**config.mk**
```make
export PLATFORM = asap7
export DESIGN_NAME = whitened_sample_reader_flat
export DESIGN_NICKNAME = d
export VERILOG_FILES = /design/src/rtl/whitened_sample_reader_if.sv /design/src/rtl/whitened_sample_reader.sv /design/src/flat_wrapper.sv
export SDC_FILE = /design/constraint.sdc
export NUM_CORES = 1
export LEC_CHECK = 0
export ABC_CLOCK_PERIOD_IN_PS = 355
export BUFFER_PORTS_ARGS = -buffer_cell BUFx2_ASAP7_75t_R
export CAP_MARGIN = 20
export CORE_AREA = 1.2 1.2 16.8 20
export CORNER = BC
export CTS_CLUSTER_SIZE = 20
export DETAILED_ROUTE_END_ITERATION = 16
export DIE_AREA = 0 0 18 21.2
export PLACE_DENSITY = 0.79
export SLEW_MARGIN = 20
export SYNTH_ARGS = -nofsm -noshare
export SYNTH_HDL_FRONTEND = slang
export SYNTH_SLANG_ARGS = --single-unit
```
**constraint.sdc**
```tcl
# times in ps, capacitances in fF
create_clock -name CLK_zread -period 355 [get_ports CLK_zread]
set_clock_uncertainty 5 [all_clocks]
set_input_delay 17.75 -clock CLK_zread [delete_from_list [all_inputs] [get_ports CLK_zread]]
set_output_delay 17.75 -clock CLK_zread [all_outputs]
set_load 5 [all_outputs]
```
**src/rtl/whitened_sample_reader_if.sv**
```systemverilog
// RAM2 read port and Z-sample stream bundle for the whitened sample reader.
// master = the reader; slave = RAM2 plus the downstream ICA consumer.
interface whitened_sample_reader_if #(
  parameter int ADDR_W = 14,
  parameter int DATA_W = 26
);
  logic                     En_mem;
  logic                     R_w_mem;
  logic [ADDR_W-1:0]        addr_mem;
  logic signed [DATA_W-1:0] q1, q2, q3, q4;
  logic                     Z_valid;
  logic                     Z_ready;
  logic signed [DATA_W-1:0] Z1, Z2, Z3, Z4;
  logic                     Z_last;

  modport master (
    output En_mem, R_w_mem, addr_mem,
    input  q1, q2, q3, q4,
    output Z_valid, Z1, Z2, Z3, Z4, Z_last,
    input  Z_ready
  );

  modport slave (
    input  En_mem, R_w_mem, addr_mem,
    output q1, q2, q3, q4,
    input  Z_valid, Z1, Z2, Z3, Z4, Z_last,
    output Z_ready
  );
endinterface

```
**src/rtl/whitened_sample_reader.sv**
```systemverilog
// Streams whitened samples Z1..Z4 out of RAM2 to the ICA core, hiding the
// one-cycle RAM read latency behind a credit-controlled 2-entry prefetch FIFO.
module whitened_sample_reader #(
  parameter int ADDR_W    = 14,
  parameter int DATA_W    = 26,
  parameter int N_SAMPLES = 10000
) (
  input  logic CLK_zread,
  input  logic RST_n,
  input  logic GO_zread,
  input  logic Loop,
  input  logic Abort,
  output logic Zread_busy,
  output logic Zread_done,
  whitened_sample_reader_if.master bus
);

  localparam logic [ADDR_W-1:0] LAST_ADDR = ADDR_W'(N_SAMPLES - 1);

  typedef enum logic [1:0] {IDLE, STREAM, DRAIN, DONE} state_t;

  typedef struct packed {
    logic signed [DATA_W-1:0] z1;
    logic signed [DATA_W-1:0] z2;
    logic signed [DATA_W-1:0] z3;
    logic signed [DATA_W-1:0] z4;
    logic                     last;
  } entry_t;

  state_t            state_q, state_d;
  logic [ADDR_W-1:0] addr_q, addr_d;
  logic              inflight_q, inflight_d;
  logic              infl_last_q, infl_last_d;
  logic [1:0]        cnt_q, cnt_d;
  entry_t            ent0_q, ent0_d, ent1_q, ent1_d;

  logic              issue, pop, push, at_last, flush;
  logic [1:0]        wr_idx;
  entry_t            new_ent;

  // Credit: never have more than two samples issued but not yet accepted.
  always_comb begin
    pop     = (cnt_q != 2'd0) && bus.Z_ready;
    push    = inflight_q;
    at_last = (addr_q == LAST_ADDR);
    flush   = Abort && (state_q != IDLE);
    issue   = (state_q == STREAM) && !Abort &&
              (({1'b0, cnt_q} + {2'b00, inflight_q} - {2'b00, pop}) < 3'd2);
    new_ent = '{z1: bus.q1, z2: bus.q2, z3: bus.q3, z4: bus.q4, last: infl_last_q};
    inflight_d  = issue;
    infl_last_d = issue && at_last;
  end

  // Shift-register FIFO: entry 0 is always the registered head.
  always_comb begin
    ent0_d = ent0_q;
    ent1_d = ent1_q;
    cnt_d  = cnt_q + {1'b0, push} - {1'b0, pop};
    wr_idx = cnt_q - {1'b0, pop};
    if (pop && (cnt_q == 2'd2)) ent0_d = ent1_q;
    if (push) begin
      if (wr_idx == 2'd0) ent0_d = new_ent;
      else                ent1_d = new_ent;
    end
    if (flush) cnt_d = 2'd0;
  end

  always_comb begin
    state_d = state_q;
    addr_d  = addr_q;
    case (state_q)
      IDLE: begin
        if (GO_zread && !Abort) begin
          addr_d  = '0;
          state_d = STREAM;
        end
      end
      STREAM: begin
        if (issue) begin
          if (!at_last)  addr_d  = addr_q + 1'b1;
          else if (Loop) addr_d  = '0;
          else           state_d = DRAIN;
        end
      end
      DRAIN:   if ((cnt_d == 2'd0) && !inflight_q) state_d = DONE;
      DONE:    state_d = IDLE;
      default: state_d = IDLE;
    endcase
    if (flush) state_d = IDLE;
  end

  always_ff @(posedge CLK_zread or negedge RST_n) begin
    if (!RST_n) begin
      state_q     <= IDLE;
      addr_q      <= '0;
      inflight_q  <= 1'b0;
      infl_last_q <= 1'b0;
      cnt_q       <= 2'd0;
      ent0_q      <= '0;
      ent1_q      <= '0;
    end else begin
      state_q     <= state_d;
      addr_q      <= addr_d;
      inflight_q  <= inflight_d;
      infl_last_q <= infl_last_d;
      cnt_q       <= cnt_d;
      ent0_q      <= ent0_d;
      ent1_q      <= ent1_d;
    end
  end

  assign bus.En_mem   = issue;
  assign bus.R_w_mem  = 1'b0;
  assign bus.addr_mem = addr_q;
  assign bus.Z_valid  = (cnt_q != 2'd0);
  assign bus.Z1       = ent0_q.z1;
  assign bus.Z2       = ent0_q.z2;
  assign bus.Z3       = ent0_q.z3;
  assign bus.Z4       = ent0_q.z4;
  assign bus.Z_last   = ent0_q.last;
  assign Zread_busy   = (state_q == STREAM) || (state_q == DRAIN);
  assign Zread_done   = (state_q == DONE);

endmodule

```
**src/flat_wrapper.sv**
```systemverilog
// flat-port wrapper written by rule: the top's interface ports become plain ports
module whitened_sample_reader_flat 
#(
  parameter int ADDR_W    = 14,
  parameter int DATA_W    = 26,
  parameter int N_SAMPLES = 10000
)
  (CLK_zread, RST_n, GO_zread, Loop, Abort, Zread_busy, Zread_done, bus_En_mem, bus_R_w_mem, bus_addr_mem, bus_q1, bus_q2, bus_q3, bus_q4, bus_Z_valid, bus_Z1, bus_Z2, bus_Z3, bus_Z4, bus_Z_last, bus_Z_ready);
  whitened_sample_reader_if #(.ADDR_W(ADDR_W), .DATA_W(DATA_W)) bus_i ();
  input  logic CLK_zread;
  input  logic RST_n;
  input  logic GO_zread;
  input  logic Loop;
  input  logic Abort;
  output logic Zread_busy;
  output logic Zread_done;
  output wire logic [$bits(bus_i.En_mem)-1:0] bus_En_mem;
  output wire logic [$bits(bus_i.R_w_mem)-1:0] bus_R_w_mem;
  output wire logic [$bits(bus_i.addr_mem)-1:0] bus_addr_mem;
  input wire logic [$bits(bus_i.q1)-1:0] bus_q1;
  input wire logic [$bits(bus_i.q2)-1:0] bus_q2;
  input wire logic [$bits(bus_i.q3)-1:0] bus_q3;
  input wire logic [$bits(bus_i.q4)-1:0] bus_q4;
  output wire logic [$bits(bus_i.Z_valid)-1:0] bus_Z_valid;
  output wire logic [$bits(bus_i.Z1)-1:0] bus_Z1;
  output wire logic [$bits(bus_i.Z2)-1:0] bus_Z2;
  output wire logic [$bits(bus_i.Z3)-1:0] bus_Z3;
  output wire logic [$bits(bus_i.Z4)-1:0] bus_Z4;
  output wire logic [$bits(bus_i.Z_last)-1:0] bus_Z_last;
  input wire logic [$bits(bus_i.Z_ready)-1:0] bus_Z_ready;
  assign bus_En_mem = bus_i.En_mem;
  assign bus_R_w_mem = bus_i.R_w_mem;
  assign bus_addr_mem = bus_i.addr_mem;
  assign bus_i.q1 = bus_q1;
  assign bus_i.q2 = bus_q2;
  assign bus_i.q3 = bus_q3;
  assign bus_i.q4 = bus_q4;
  assign bus_Z_valid = bus_i.Z_valid;
  assign bus_Z1 = bus_i.Z1;
  assign bus_Z2 = bus_i.Z2;
  assign bus_Z3 = bus_i.Z3;
  assign bus_Z4 = bus_i.Z4;
  assign bus_Z_last = bus_i.Z_last;
  assign bus_i.Z_ready = bus_Z_ready;
  whitened_sample_reader #(.ADDR_W(ADDR_W), .DATA_W(DATA_W), .N_SAMPLES(N_SAMPLES)) u_core (.CLK_zread(CLK_zread), .RST_n(RST_n), .GO_zread(GO_zread), .Loop(Loop), .Abort(Abort), .Zread_busy(Zread_busy), .Zread_done(Zread_done), .bus(bus_i));
endmodule
```
Word level (Yosys, flattened, before mapping)
Cells that the tools add are included.
{"block": "totals", "inputBits": 110, "elab_cells": 72, "memories": 0, "ramBits": 0, "mem_bits_ro": 0, "ff_bits": 230, "latch_bits": 0}
{"block": "classes", "n_div": 0, "mul": 0, "mux": 16, "shift": 0, "n_reduce_logical": 20, "eq_ne": 13, "n_lt_le_gt_ge": 1, "bitwise_logic": 1, "add_sub_neg": 6}
{"op": "105-bit 2-to-1 mux", "n": 3}
{"op": "14-bit 2-to-1 mux", "n": 4}
{"op": "14-bit case mux with 2 select lines", "n": 1}
{"op": "14-bit by 1-bit adder with 14-bit output, second input constant", "n": 1}
{"op": "14-bit == test, second input constant", "n": 1}
{"op": "2-bit 2-to-1 mux", "n": 7}
{"op": "3-bit by 1-bit inequality test with 1-bit output, second input constant", "n": 4}
{"op": "1-bit logical AND", "n": 8}
{"op": "2-bit case mux with 4 select lines", "n": 1}
{"op": "2-bit == test, second input constant", "n": 3}
{"op": "2-bit logical NOT", "n": 3}
{"op": "2-bit nonzero test", "n": 3}
{"op": "5-bit AND reduction", "n": 1}
{"op": "2-bit by 1-bit inequality test with 1-bit output, second input constant", "n": 2}
{"op": "4-bit AND reduction", "n": 1}
{"op": "2-bit by 1-bit subtractor with 2-bit output", "n": 2}
{"op": "2-bit by 1-bit adder with 3-bit output", "n": 1}
{"op": "3-bit by 2-bit less-than comparator with 1-bit output, second input constant", "n": 1}
{"op": "3-bit by 2-bit inequality test with 1-bit output, second input constant", "n": 1}
{"op": "3-bit inequality test, second input constant", "n": 1}
{"op": "3-bit by 1-bit subtractor with 3-bit output", "n": 1}
{"op": "2-bit by 1-bit adder with 2-bit output", "n": 1}
{"op": "2-bit by 1-bit == test with 1-bit output, second input constant", "n": 1}
{"op": "1-bit logical NOT", "n": 2}
{"op": "3 further kinds", "n": 3}

Longest topological paths before layout
Gate-level depths: netlist of run 1.
{"block": "depth", "depth_word": 9, "mapped_depth": 8, "mapped_depth_nobuf": 6}

Worst setup path before layout of run 1
No wires, ideal clock.
{"block": "synth_path", "path_type": "reg-to-reg", "from": "register u_core.addr_q[0] (netlist: u_core.bus.addr_mem[0])", "to": "register u_core.state_q[1]", "setup_ps": 14.9, "path_stages_with_launch": 8, "t_arrival_ps": 217.0, "slack_ps": 118.1, "path_buffers": 2, "required_ps": 335.1, "cell_sequence": "DFFASRHQNx1 > OR3x1 > OR5x1 > OR3x1 > BUFx6f > BUFx12f > OR4x1 > NAND2x1"}
{"block": "synth_between", "elab_chain_len": 3}
{"element": "start: declaration", "line": "whitened_sample_reader.sv:31", "text": "logic [ADDR_W-1:0] addr_q, addr_d;"}
{"element": "start signal: assignment", "line": "whitened_sample_reader.sv:103", "text": "addr_q <= addr_d;"}
{"element": "14-bit == test", "line": "whitened_sample_reader.sv:45", "text": "at_last = (addr_q == LAST_ADDR);"}
{"element": "3-bit by 1-bit inequality test with 1-bit output (no line)"}
{"element": "5-bit AND reduction (no line)"}
{"element": "end signal: assignment", "line": "whitened_sample_reader.sv:102", "text": "state_q <= state_d;"}
{"element": "end: declaration", "line": "whitened_sample_reader.sv:30", "text": "state_t state_q, state_d;"}
Every way passes these cells.
A chain may end at the register's enable or synchronous reset.

Worst setup path after layout of run 1
{"block": "layout_path", "from": "register u_core.inflight_q", "to": "output port bus_En_mem"}
{"block": "layout_between", "elab_chain_len": 4}
{"element": "start: declaration", "line": "whitened_sample_reader.sv:32", "text": "logic inflight_q, inflight_d;"}
{"element": "start signal: assignment", "line": "whitened_sample_reader.sv:104", "text": "inflight_q <= inflight_d;"}
{"element": "2-bit by 1-bit adder with 3-bit output", "line": "whitened_sample_reader.sv:48", "text": "(({1'b0, cnt_q} + {2'b00, inflight_q} - {2'b00, pop}) < 3'd2);"}
{"element": "3-bit by 1-bit subtractor with 3-bit output", "line": "whitened_sample_reader.sv:48"}
{"element": "3-bit by 2-bit less-than comparator with 1-bit output", "line": "whitened_sample_reader.sv:48"}
{"element": "1-bit logical AND", "line": "whitened_sample_reader.sv:47", "text": "issue = (state_q == STREAM) && !Abort &&"}
{"element": "end: declaration", "line": "flat_wrapper.sv:17", "text": "output wire logic [$bits(bus_i.En_mem)-1:0] bus_En_mem;"}
Every way passes these cells.

==> impl_metrics.py, run 1 <==
metrics = {
    "floorplan": {
        "core_region_area_um2": 290,
        "start_util_pct": 54.1,
        "die_area_um2": 382,
        "die_height_um": 21.2,
        "die_width_um": 18,
        "rows": 69,
        "ios": 234,
    },
    "worst_setup_path": {
        "r2r_end": "u_core.state_q[1]",
        "path_delay_family": "buffers and inverters",
        "cp_max_fo": 22,
        "critPathBufInv": 3,
        "critical_path_class": "register to primary output",
        "end_kind": "primary output",
        "r2r_start": "u_core.bus.addr_mem[8]",
        "cp_slowest_cell": "INVx1",
        "critical_path_arrival_ps": 313,
        "path_cells": "INVx1 -> AO21x1 -> OR3x1 -> INVx1 -> BUFx2",
        "cp.required_ps": 332,
        "reg2reg_setup_slack_ps": 64,
        "cpMostUsedCell": "INVx1",
        "max_stage_delay_ps": 57,
        "cp-start-kind": "register",
        "worst_r2r_path_depth": 7,
    },
    "synth": {
        "syn_area_um2": 157,
        "synth_commonest_cells": "INVx1, DFFASRHQNx1, NOR2x1",
        "ys_warn_count": 1,
        "synth_top_area_share_pct": 55.6,
        "netlist_instances": 1058,
        "synthDistinctLibCells": 32,
        "async_flop_share_pct": 100,
        "ys_seq_area_share_pct": 55.6,
        "ys.flop_type": "DFFASRHQNx1",
        "netlist_top_cells_area": "DFFASRHQNx1, NOR2x1, AO221x1",
        "synth-seq-cells": 230,
        "synth_most_common_cell": "INVx1",
        "synth_top_area_cell": "DFFASRHQNx1",
        "avgSynthCellArea_um2": 0.148,
    },
    "run": {
        "max-cap-violations": 0,
    },
    "clocking": {
        "cts_root_buffer": "BUFx4",
        "cts_buffers": 25,
        "ctsHtreeMaxLevel": 1,
        "cts_sinks": 230,
        "postCtsSetupBuffers": 0,
        "insertion_delay_ps": 72,
        "path_clk_slew_ps": 14,
        "ctsLongestPathBuffers": 3,
        "cts_tree": "done",
        "cts_resized": 0,
    },
    "sta": {
        "tightest_slew_ps": 245,
        "slew_viol_final": 0,
        "rsz0062_at_grt": "no",
        "finalHoldViolCount": 0,
        "timing.setup.tns_ps": 0,
        "timing.final.crit_share_pct": 94.5,
        "fmax_ghz": 2.98,
        "setup_viol": 0,
        "finalCriticalPeriod_ps": 336,
        "slew_headroom_pct": 23.6,
    },
    "global_routing": {
        "grt_pass1_vias": 12213,
        "grt_pass1_wl_mm": 5.94,
        "grt.total_usage_pct": 11.5,
        "grt_max_degree": 106,
        "overflow": 0,
    },
    "route": {
        "drc_errors": 0,
        "drtIter0Drc": 391,
        "wire_per_inst_um": 1.97,
        "vias_per_cell": 6.54,
        "dr_wl_m4_um": 544,
        "dr_wl_m3_mm": 2.29,
        "wl_mm": 4.25,
        "wl_m2_mm": 1.22,
        "ant_nets": 0,
        "vias": 14080,
        "drt-pass1-iter-count": 4,
    },
    "place": {
        "dp_cells": 1604,
        "portBuffers": 232,
        "gp_congestion": 0.537,
        "hpwl_mm": 2.28,
    },
    "final_layout": {
        "syn2layout_area_growth_pct": 45.8,
        "fin_nets": 2107,
        "diodes": 0,
        "finalNonFillerCells": 2153,
        "drive_above_1_share_pct": 40.9,
    },
    "power_and_ir_drop": {
        "p_per_area_nw_per_um2": 22200,
        "leakage_nw": 103,
        "finalPower_mw": 5.08,
        "ir_worst_vdd_mv": 8.37,
    },
    "hold_path": {
        "hp-start": "bus_q2[2]",
        "whs_endpoint": "u_core.bus.Z2[2]",
        "min_path_cells": 7,
        "hold_path.class": "input port to register",
    },
    "outcome": {
        "status": "completed",
    },
}
-- cells by family after synthesis --
group | synth area share [%]
AO/OA/AOI/OAI | 18.5
XOR/XNOR | 0.205
buffers and inverters | 9.91
flip-flops | 55.6
other | 0.0558
AND/OR/NAND/NOR | 15.7
-- area by class of cell --
type | instances | area, µm²
repair buffers | 752 | 56.0
inverters | 232 | 10.1
clock inverters | 1 | 0.0729
well taps | 138 | 4.02
tie cells | 231 | 10.1
fillers | 1116 | 61.3
clock buffers | 44 | 6.90
multi-input cells | 525 | 54.1
flip-flops and latches | 230 | 87.2
-- repair_timing --
item,4_1_cts,5_1_grt
setup endpoints to repair,0,0
endpoints found under the hold margin,278,196
hold buffers,332,172
-- flip-flops by register name, indices dropped and copies added, names as in the netlist --
signal               count
u_core.bus.Z1           26
u_core.ent1_q          105
u_core.cnt_q             2
u_core.bus.Z_last        1
u_core.bus.Z4           26
u_core.inflight_q        1
u_core.state_q           2
u_core.bus.addr_mem     14
u_core.infl_last_q       1
u_core.bus.Z2           26
u_core.bus.Z3           26
-- layer usage --
layer / up-vias / global-route usage, % / part of all wire (%)
M7: - / 0 / 0
M6: 0 / 0 / 0
M5: 0 / 3.10 / 4.4
M4: 179 / 3.28 / 13
M3: 1318 / 24.9 / 54
M2: 7503 / 25.1 / 29
M1: 5080 / - / -
-- tightest hold or removal path, cell delays in order --
cell and delay (ps):
BUFx2 10, BUFx2 12, BUFx2 12, BUFx2 13
NOR2x1 7, AO221x1 13, INVx1 5
-- metrics by stage --
| step | utilization (%) | hold slack (ps) | setup slack, ps | area (µm²) |
|---|---|---|---|---|
| 2_1_floorplan | - | -4.15 | 118 | 167 |
| 3_3_place_gp | 63.8 | 29.3 | 82.8 | 185 |
| 3_5_place_dp | 63.8 | 29.7 | 79.3 | 185 |
| 4_1_cts | 74.5 | -38.2 | 21.2 | 216 |
| 5_1_grt | 78.8 | -2.11 | 8.44 | 228 |
| 6_report | 78.8 | 0.835 | 19.4 | 228 |
-- report_power, final --
group          internal [mW]  switching (mW)  leakage, nW
combinational           1.05            1.15         69.4
clock                  0.493           0.348         5.95
sequential              1.68           0.352         27.4
-- how the worst max path moves through the flow --
stage,start,endpoint,slack (ps),cells past startpoint
final,u_core.inflight_q,bus_En_mem,19,5
after global routing,u_core.inflight_q,bus_En_mem,8,5
after CTS,u_core.inflight_q,bus_En_mem,21,5
after detailed placement,u_core.bus.addr_mem[8],u_core.bus.addr_mem[11],79,5
after global placement,u_core.bus.addr_mem[8],u_core.bus.addr_mem[5],83,5
after floorplan,u_core.bus.addr_mem[0],u_core.state_q[1],118,7
-- cells in the final DEF (no fill, tap or decap), drive strengths merged --
| cell | count |
|---|---|
| OAI21 | 2 |
| NOR2 | 211 |
| DFFASRHQN | 230 |
| AO32 | 2 |
| XNOR2 | 1 |
| AND5 | 5 |
| AO21 | 115 |
| AO221 | 103 |
| TIEHI | 230 |
| XOR2 | 1 |
| BUF | 796 |
| NOR3 | 2 |
| NAND2 | 7 |
| OR4 | 6 |
| OR2 | 5 |
| OR5 | 2 |
| INV | 233 |
| AOI22 | 2 |
| AOI21 | 4 |
| AO211 | 1 |
| AND4 | 3 |
| AND2 | 5 |
| OA211 | 8 |
| AND3 | 13 |
| OA22 | 1 |
| OA21 | 4 |
| AOI211 | 6 |
| TIELO | 1 |
| OR3 | 16 |
No activity file was read; power rests on OpenSTA's default activity.
==> run 2, diff against run 1 <==
--- a/config.mk
+++ b/config.mk
@@ -5,15 +5,16 @@
 export SDC_FILE = /design/constraint.sdc
 export NUM_CORES = 1
 export LEC_CHECK = 0
+export ABC_AREA = 1
 export ABC_CLOCK_PERIOD_IN_PS = 355
 export BUFFER_PORTS_ARGS = -buffer_cell BUFx2_ASAP7_75t_R
 export CAP_MARGIN = 20
-export CORE_AREA = 1.2 1.2 16.8 20
+export CORE_AREA = 1.2 1.2 16.8 20.1
 export CORNER = BC
 export CTS_CLUSTER_SIZE = 20
 export DETAILED_ROUTE_END_ITERATION = 16
-export DIE_AREA = 0 0 18 21.2
-export PLACE_DENSITY = 0.79
+export DIE_AREA = 0 0 18 21.3
+export PLACE_DENSITY = 0.8
 export SLEW_MARGIN = 20
 export SYNTH_ARGS = -nofsm -noshare
 export SYNTH_HDL_FRONTEND = slang
==> impl_metrics.py, run 2 <==
metrics = {
    "worst_setup_path": {
        "cp.required_ps": 332,
        "r2r_end": "u_core.bus.Z3[21]",
        "critical_path_class": "register to primary output",
        "cp-start-kind": "register",
        "reg2reg_setup_slack_ps": 48,
        "critical_path_arrival_ps": 293,
        "worst_r2r_path_depth": 8,
        "r2r_start": "u_core.cnt_q[0]",
        "cp_max_fo": 15,
        "end_kind": "primary output",
    },
    "synth": {
        "ys_warn_count": 1,
        "async_flop_share_pct": 100,
        "synth_commonest_cells": "DFFASRHQNx1, INVx1, AO21x1",
        "avgSynthCellArea_um2": 0.147,
        "synth_most_common_cell": "DFFASRHQNx1",
        "ys_seq_area_share_pct": 55.1,
        "ys.flop_type": "DFFASRHQNx1",
        "netlist_top_cells_area": "DFFASRHQNx1, AO21x1, INVx1",
        "synth-seq-cells": 230,
        "syn_area_um2": 158,
        "synth_top_area_cell": "DFFASRHQNx1",
        "netlist_instances": 1075,
        "synthDistinctLibCells": 32,
        "synth_top_area_share_pct": 55.1,
    },
    "route": {
        "drtIter0Drc": 464,
        "drc_errors": 0,
        "vias_per_cell": 6.77,
        "ant_nets": 0,
        "drt-pass1-iter-count": 4,
        "vias": 15138,
        "wire_per_inst_um": 2.19,
        "wl_mm": 4.89,
    },
    "clocking": {
        "cts_tree": "done",
        "ctsHoldBuffers": 334,
        "path_clk_slew_ps": 14,
        "cts_root_buffer": "BUFx4",
        "cts_resized": 0,
        "cts_buffers": 26,
        "ctsHtreeMaxLevel": 1,
        "ctsLongestPathBuffers": 3,
        "insertion_delay_ps": 76,
        "postCtsSetupBuffers": 0,
        "cts_sinks": 230,
    },
    "global_routing": {
        "grt_max_degree": 82,
        "grt.total_usage_pct": 12.6,
        "overflow": 0,
        "grt_pass1_vias": 12706,
        "grt_pass1_wl_mm": 6.40,
    },
    "floorplan": {
        "rows": 69,
        "die_width_um": 18,
        "ios": 234,
        "die_area_um2": 383,
        "core_region_area_um2": 290,
        "die_height_um": 21.3,
        "start_util_pct": 54.6,
    },
    "sta": {
        "setup_viol": 0,
        "timing.final.crit_share_pct": 88.9,
        "finalCriticalPeriod_ps": 316,
        "tightest_slew_ps": 186,
        "fmax_ghz": 3.17,
        "slew_headroom_pct": 41.9,
        "slew_viol_final": 0,
        "rsz0062_at_grt": "no",
        "timing.hold.ws_ps": -4.27,
        "timing.setup.tns_ps": 0,
        "finalHoldViolCount": 2,
    },
    "final_layout": {
        "finalNonFillerCells": 2236,
        "final_cell_mix": "BUFx2, DFFASRHQNx1, TIEHIx1",
        "final_common_cell": "BUFx2",
        "largest_reg_flops": 105,
        "drive_above_1_share_pct": 46.6,
        "syn2layout_area_growth_pct": 48.5,
        "postLayoutCellArea_um2": 235,
        "top_register": "u_core.ent1_q",
        "fill_cells": 1014,
        "fin_nets": 2190,
        "diodes": 0,
    },
    "power_and_ir_drop": {
        "finalPower_mw": 5.16,
        "p_per_area_nw_per_um2": 22000,
        "seqPwrFrac_pct": 33.7,
        "swShare_pct": 38.4,
        "ir_worst_vdd_mv": 9.07,
        "pwr-share-clk_pct": 17.3,
        "switchingPower_mw": 1.98,
        "combPwrFrac_pct": 49.0,
        "p_int_mw": 3.17,
        "leakage_nw": 111,
    },
    "place": {
        "portBuffers": 232,
        "gp_congestion": 0.558,
        "postPlaceCellArea_um2": 186,
        "hpwl_mm": 2.46,
        "dp_cells": 1620,
    },
    "hold_path": {
        "hold_path.class": "input port to asynchronous set/reset pin",
    },
    "outcome": {
        "violations": "negative hold slack",
        "status": "finished, violations left",
    },
    "run": {
        "max-cap-violations": 0,
    },
}
run 2: cell types whose count changed in the layout (fill, tap and decap cells not counted), sizes merged, moves of 42 or more:
cell,previous run,this run
AND2,5,47
NOR2,211,41
BUF,796,868
AO221,103,44
AND3,13,66
NAND2,7,71
AO32,2,48
run 2: layer usage:
| metal | routed length [µm] | GRT usage, % |
|---|---|---|
| M3 | 2570 | 27.2 |
| M4 | 733 | 3.50 |
| M5 | 264 | 3.62 |
| M7 | 0 | 0 |
| M6 | 0 | 0 |
| M2 | 1320 | 27.3 |
run 2: worst max-delay path: stages, from the launching register on:
cell and delay (ps):
DFFASRHQNx1 65, INVx2 36, NAND2x1 21, AOI21x1 12, XOR2x2 34, NAND2x2 13
INVx1 14, BUFx2 22
run 2: how the worst max path moves through the flow:
stage | startpoint | end | slack, ps | cells past startpoint
after floorplan | u_core.bus.addr_mem[5] | u_core.bus.addr_mem[6] | 121 | 9
after global placement | u_core.cnt_q[0] | u_core.bus.Z4[25] | 79 | 6
after detailed placement | u_core.cnt_q[0] | u_core.bus.Z4[25] | 76 | 6
after CTS | u_core.inflight_q | bus_En_mem | 42 | 7
after global routing | u_core.inflight_q | bus_En_mem | 28 | 7
final | u_core.inflight_q | bus_En_mem | 39 | 7
run 2: cells by family (layout without fill, tap and decap cells):
family	count (synthesis)	in the layout	share of synthesized area [%]
buf+inv	304	1098	10.0
flops	230	230	55.1
simple gates	241	241	13.8
other cells	2	231	0.0553
compound gates	295	295	20.7
xor+xnor	3	3	0.304
run 2: final cells by class:
type | instances | area (µm²) | share of cell area (%)
flip-flops and latches | 230 | 87.2 | 37.1
repair buffers | 822 | 60.8 | 25.9
multi-input cells | 539 | 55.2 | 23.5
inverters | 230 | 10.2 | 4.33
tie cells | 231 | 10.1 | 4.30
clock buffers | 46 | 7.45 | 3.17
well taps | 138 | 4.02 | 1.71
run 2: through the flow:
stage	worst slack (ps)	utilization (%)
final	39.4	81.1
after detailed placement	76.1	64.1
after floorplan	121	-
after CTS	41.7	75.1
after global routing	28.4	81.1
after global placement	78.6	64.1
run 2: power groups by stage:
stage                     sequential, mW  combinational (mW)  clock (mW)
after floorplan                     1.71                1.66           0
after global placement              1.74                2.03           0
after detailed placement            1.74                2.06           0
after CTS                           1.72                2.35       0.882
after global routing                1.76                2.61       0.920
final                               1.74                2.53       0.893
==> run 3, diff against run 2 <==
--- a/config.mk
+++ b/config.mk
@@ -9,12 +9,14 @@
 export ABC_CLOCK_PERIOD_IN_PS = 355
 export BUFFER_PORTS_ARGS = -buffer_cell BUFx2_ASAP7_75t_R
 export CAP_MARGIN = 20
-export CORE_AREA = 1.2 1.2 16.8 20.1
+export CELL_PAD_IN_SITES_DETAIL_PLACEMENT = 1
+export CELL_PAD_IN_SITES_GLOBAL_PLACEMENT = 1
+export CORE_AREA = 1.2 1.2 17.8 21.2
 export CORNER = BC
 export CTS_CLUSTER_SIZE = 20
 export DETAILED_ROUTE_END_ITERATION = 16
-export DIE_AREA = 0 0 18 21.3
-export PLACE_DENSITY = 0.8
+export DIE_AREA = 0 0 19 22.4
+export PLACE_DENSITY_LB_ADDON = 0.1
 export SLEW_MARGIN = 20
 export SYNTH_ARGS = -nofsm -noshare
 export SYNTH_HDL_FRONTEND = slang
==> impl_metrics.py, run 3 (synthesis gave the netlist of run 2 again) <==
metrics = {
    "outcome": {
        "status": "finished, violations left",
        "violations": "negative hold slack",
    },
    "final_layout": {
        "final_common_cell": "BUFx2",
        "drive_above_1_share_pct": 45.6,
        "fill_cells": 2730,
        "syn2layout_area_growth_pct": 46.4,
        "diodes": 0,
        "largest_reg_flops": 105,
        "final_cell_mix": "BUFx2, DFFASRHQNx1, TIEHIx1",
        "top_register": "u_core.ent1_q",
        "fin_nets": 2150,
    },
    "sta": {
        "fmax_ghz": 3.05,
        "tightest_slew_ps": 188,
        "timing.hold.ws_ps": -3.44,
        "timing.final.crit_share_pct": 92.5,
        "slew_viol_final": 0,
        "timing.setup.tns_ps": 0,
        "finalCriticalPeriod_ps": 328,
        "rsz0062_at_grt": "no",
        "slew_headroom_pct": 41.4,
        "setup_viol": 0,
        "finalHoldViolCount": 2,
    },
    "clocking": {
        "cts_tree": "done",
        "cts_buffers": 26,
        "cts_resized": 0,
        "ctsLongestPathBuffers": 3,
        "cts_sinks": 230,
        "ctsHoldBuffers": 336,
        "insertion_delay_ps": 74,
        "cts_root_buffer": "BUFx4",
        "ctsHtreeMaxLevel": 1,
        "path_clk_slew_ps": 14,
        "postCtsSetupBuffers": 0,
    },
    "place": {
        "hpwl_mm": 2.63,
        "portBuffers": 232,
        "gp_congestion": 0.559,
    },
    "power_and_ir_drop": {
        "leakage_nw": 109,
        "swShare_pct": 40.3,
        "pwr-share-clk_pct": 16.6,
        "finalPower_mw": 5.24,
        "p_per_area_nw_per_um2": 22600,
        "seqPwrFrac_pct": 33.8,
        "combPwrFrac_pct": 49.7,
        "p_int_mw": 3.13,
        "switchingPower_mw": 2.11,
        "ir_worst_vdd_mv": 9.34,
    },
    "worst_setup_path": {
        "cp_slowest_cell": "DFFASRHQNx1",
        "critical_path_arrival_ps": 381,
        "path_cells": "INVx1 -> BUFx3 -> NAND2x2 -> BUFx3 -> OA21x2 -> BUFx2",
        "max_stage_delay_ps": 63,
        "startpoint": "u_core.inflight_q",
        "cpMostUsedCell": "BUFx3",
        "cp-start-kind": "register",
        "cp_max_fo": 64,
        "cp.required_ps": 408,
        "end_kind": "register",
        "r2r_start": "u_core.inflight_q",
        "critical_path_class": "register to register",
    },
    "floorplan": {
        "ios": 234,
        "rows": 73,
        "core_region_area_um2": 326,
        "die_area_um2": 426,
        "die_height_um": 22.4,
        "die_width_um": 19,
        "start_util_pct": 48.6,
    },
    "route": {
        "drt-pass1-iter-count": 5,
        "vias_per_cell": 7.09,
        "drc_errors": 0,
        "wl_mm": 6.21,
        "dr_wl_m3_mm": 3.41,
        "dr_wl_m4_um": 804,
        "wire_per_inst_um": 2.82,
        "vias": 15631,
        "ant_nets": 0,
        "drtIter0Drc": 554,
        "wl_m2_mm": 1.78,
    },
    "hold_path": {
        "hold_path.class": "input port to asynchronous set/reset pin",
    },
    "global_routing": {
        "grt_max_degree": 79,
        "grt_pass1_wl_mm": 7.52,
        "grt.total_usage_pct": 13.6,
        "grt_pass1_vias": 13444,
        "overflow": 0,
    },
    "run": {
        "max-cap-violations": 0,
    },
}
==> run 3: final cells by class <==
cell class	instances	area (µm²)	share of cell area, %
timing repair buffer	782	57.6	24.9
clock inverter	1	0.0729	0.0315
multi-input combinational	539	55.2	23.8
sequential	230	87.2	37.6
clock buffer	46	7.03	3.03
tie	231	10.1	4.36
inverter	230	10.2	4.39
tap	146	4.26	1.84
==> run 3: final timing paths <==
kind	endpoint	slack [ps]	cells after the start
hold reg to reg	u_core.bus.addr_mem[2]	38	1
max in group asynchronous	u_core.bus.Z3[18]	283	5
setup reg to reg	u_core.ent1_q[100]	27	6
setup / recovery	u_core.ent1_q[100]	27	6
hold / removal	u_core.ent1_q[26]	-3	5
min in group CLK_zread	u_core.ent1_q[4]	0.4	6
==> run 3: stage by stage <==
stage	instance area [µm²]	worst slack, ps	utilization (%)	cells
global route	232	18.1	71.1	2205
detailed placement	186	49.9	57.1	1627
finish	232	26.7	71.1	2205
global placement	186	53.5	57.1	1627
floorplan	168	121	-	1304
CTS	217	34.7	66.8	2010
==> run 3: critical path: cells and delay by family, from the launching register on <==
| family | cells | cell delay [ps] |
|---|---|---|
| AO/OA/AOI/OAI | 1 | 25 |
| buffers and inverters | 4 | 139 |
| flip-flops | 1 | 63 |
| AND/OR/NAND/NOR | 1 | 62 |
==> run 3: per-layer routing <==
layer	track usage [%]	part of all wire, %	vias up
M1	-	-	5234
M2	29.2	29	8559
M3	30.9	55	1626
M4	3.17	13	212
M5	2.58	3.5	0
M6	0	0	0
M7	0	0	-
==> run 3: power groups by stage <==
stage | Sequential, mW | Clock [mW] | Combinational (mW)
final | 1.77 | 0.868 | 2.60
after global routing | 1.78 | 0.890 | 2.67
after CTS | 1.73 | 0.850 | 2.36
after detailed placement | 1.74 | 0 | 2.07
after global placement | 1.74 | 0 | 2.05
after floorplan | 1.71 | 0 | 1.66
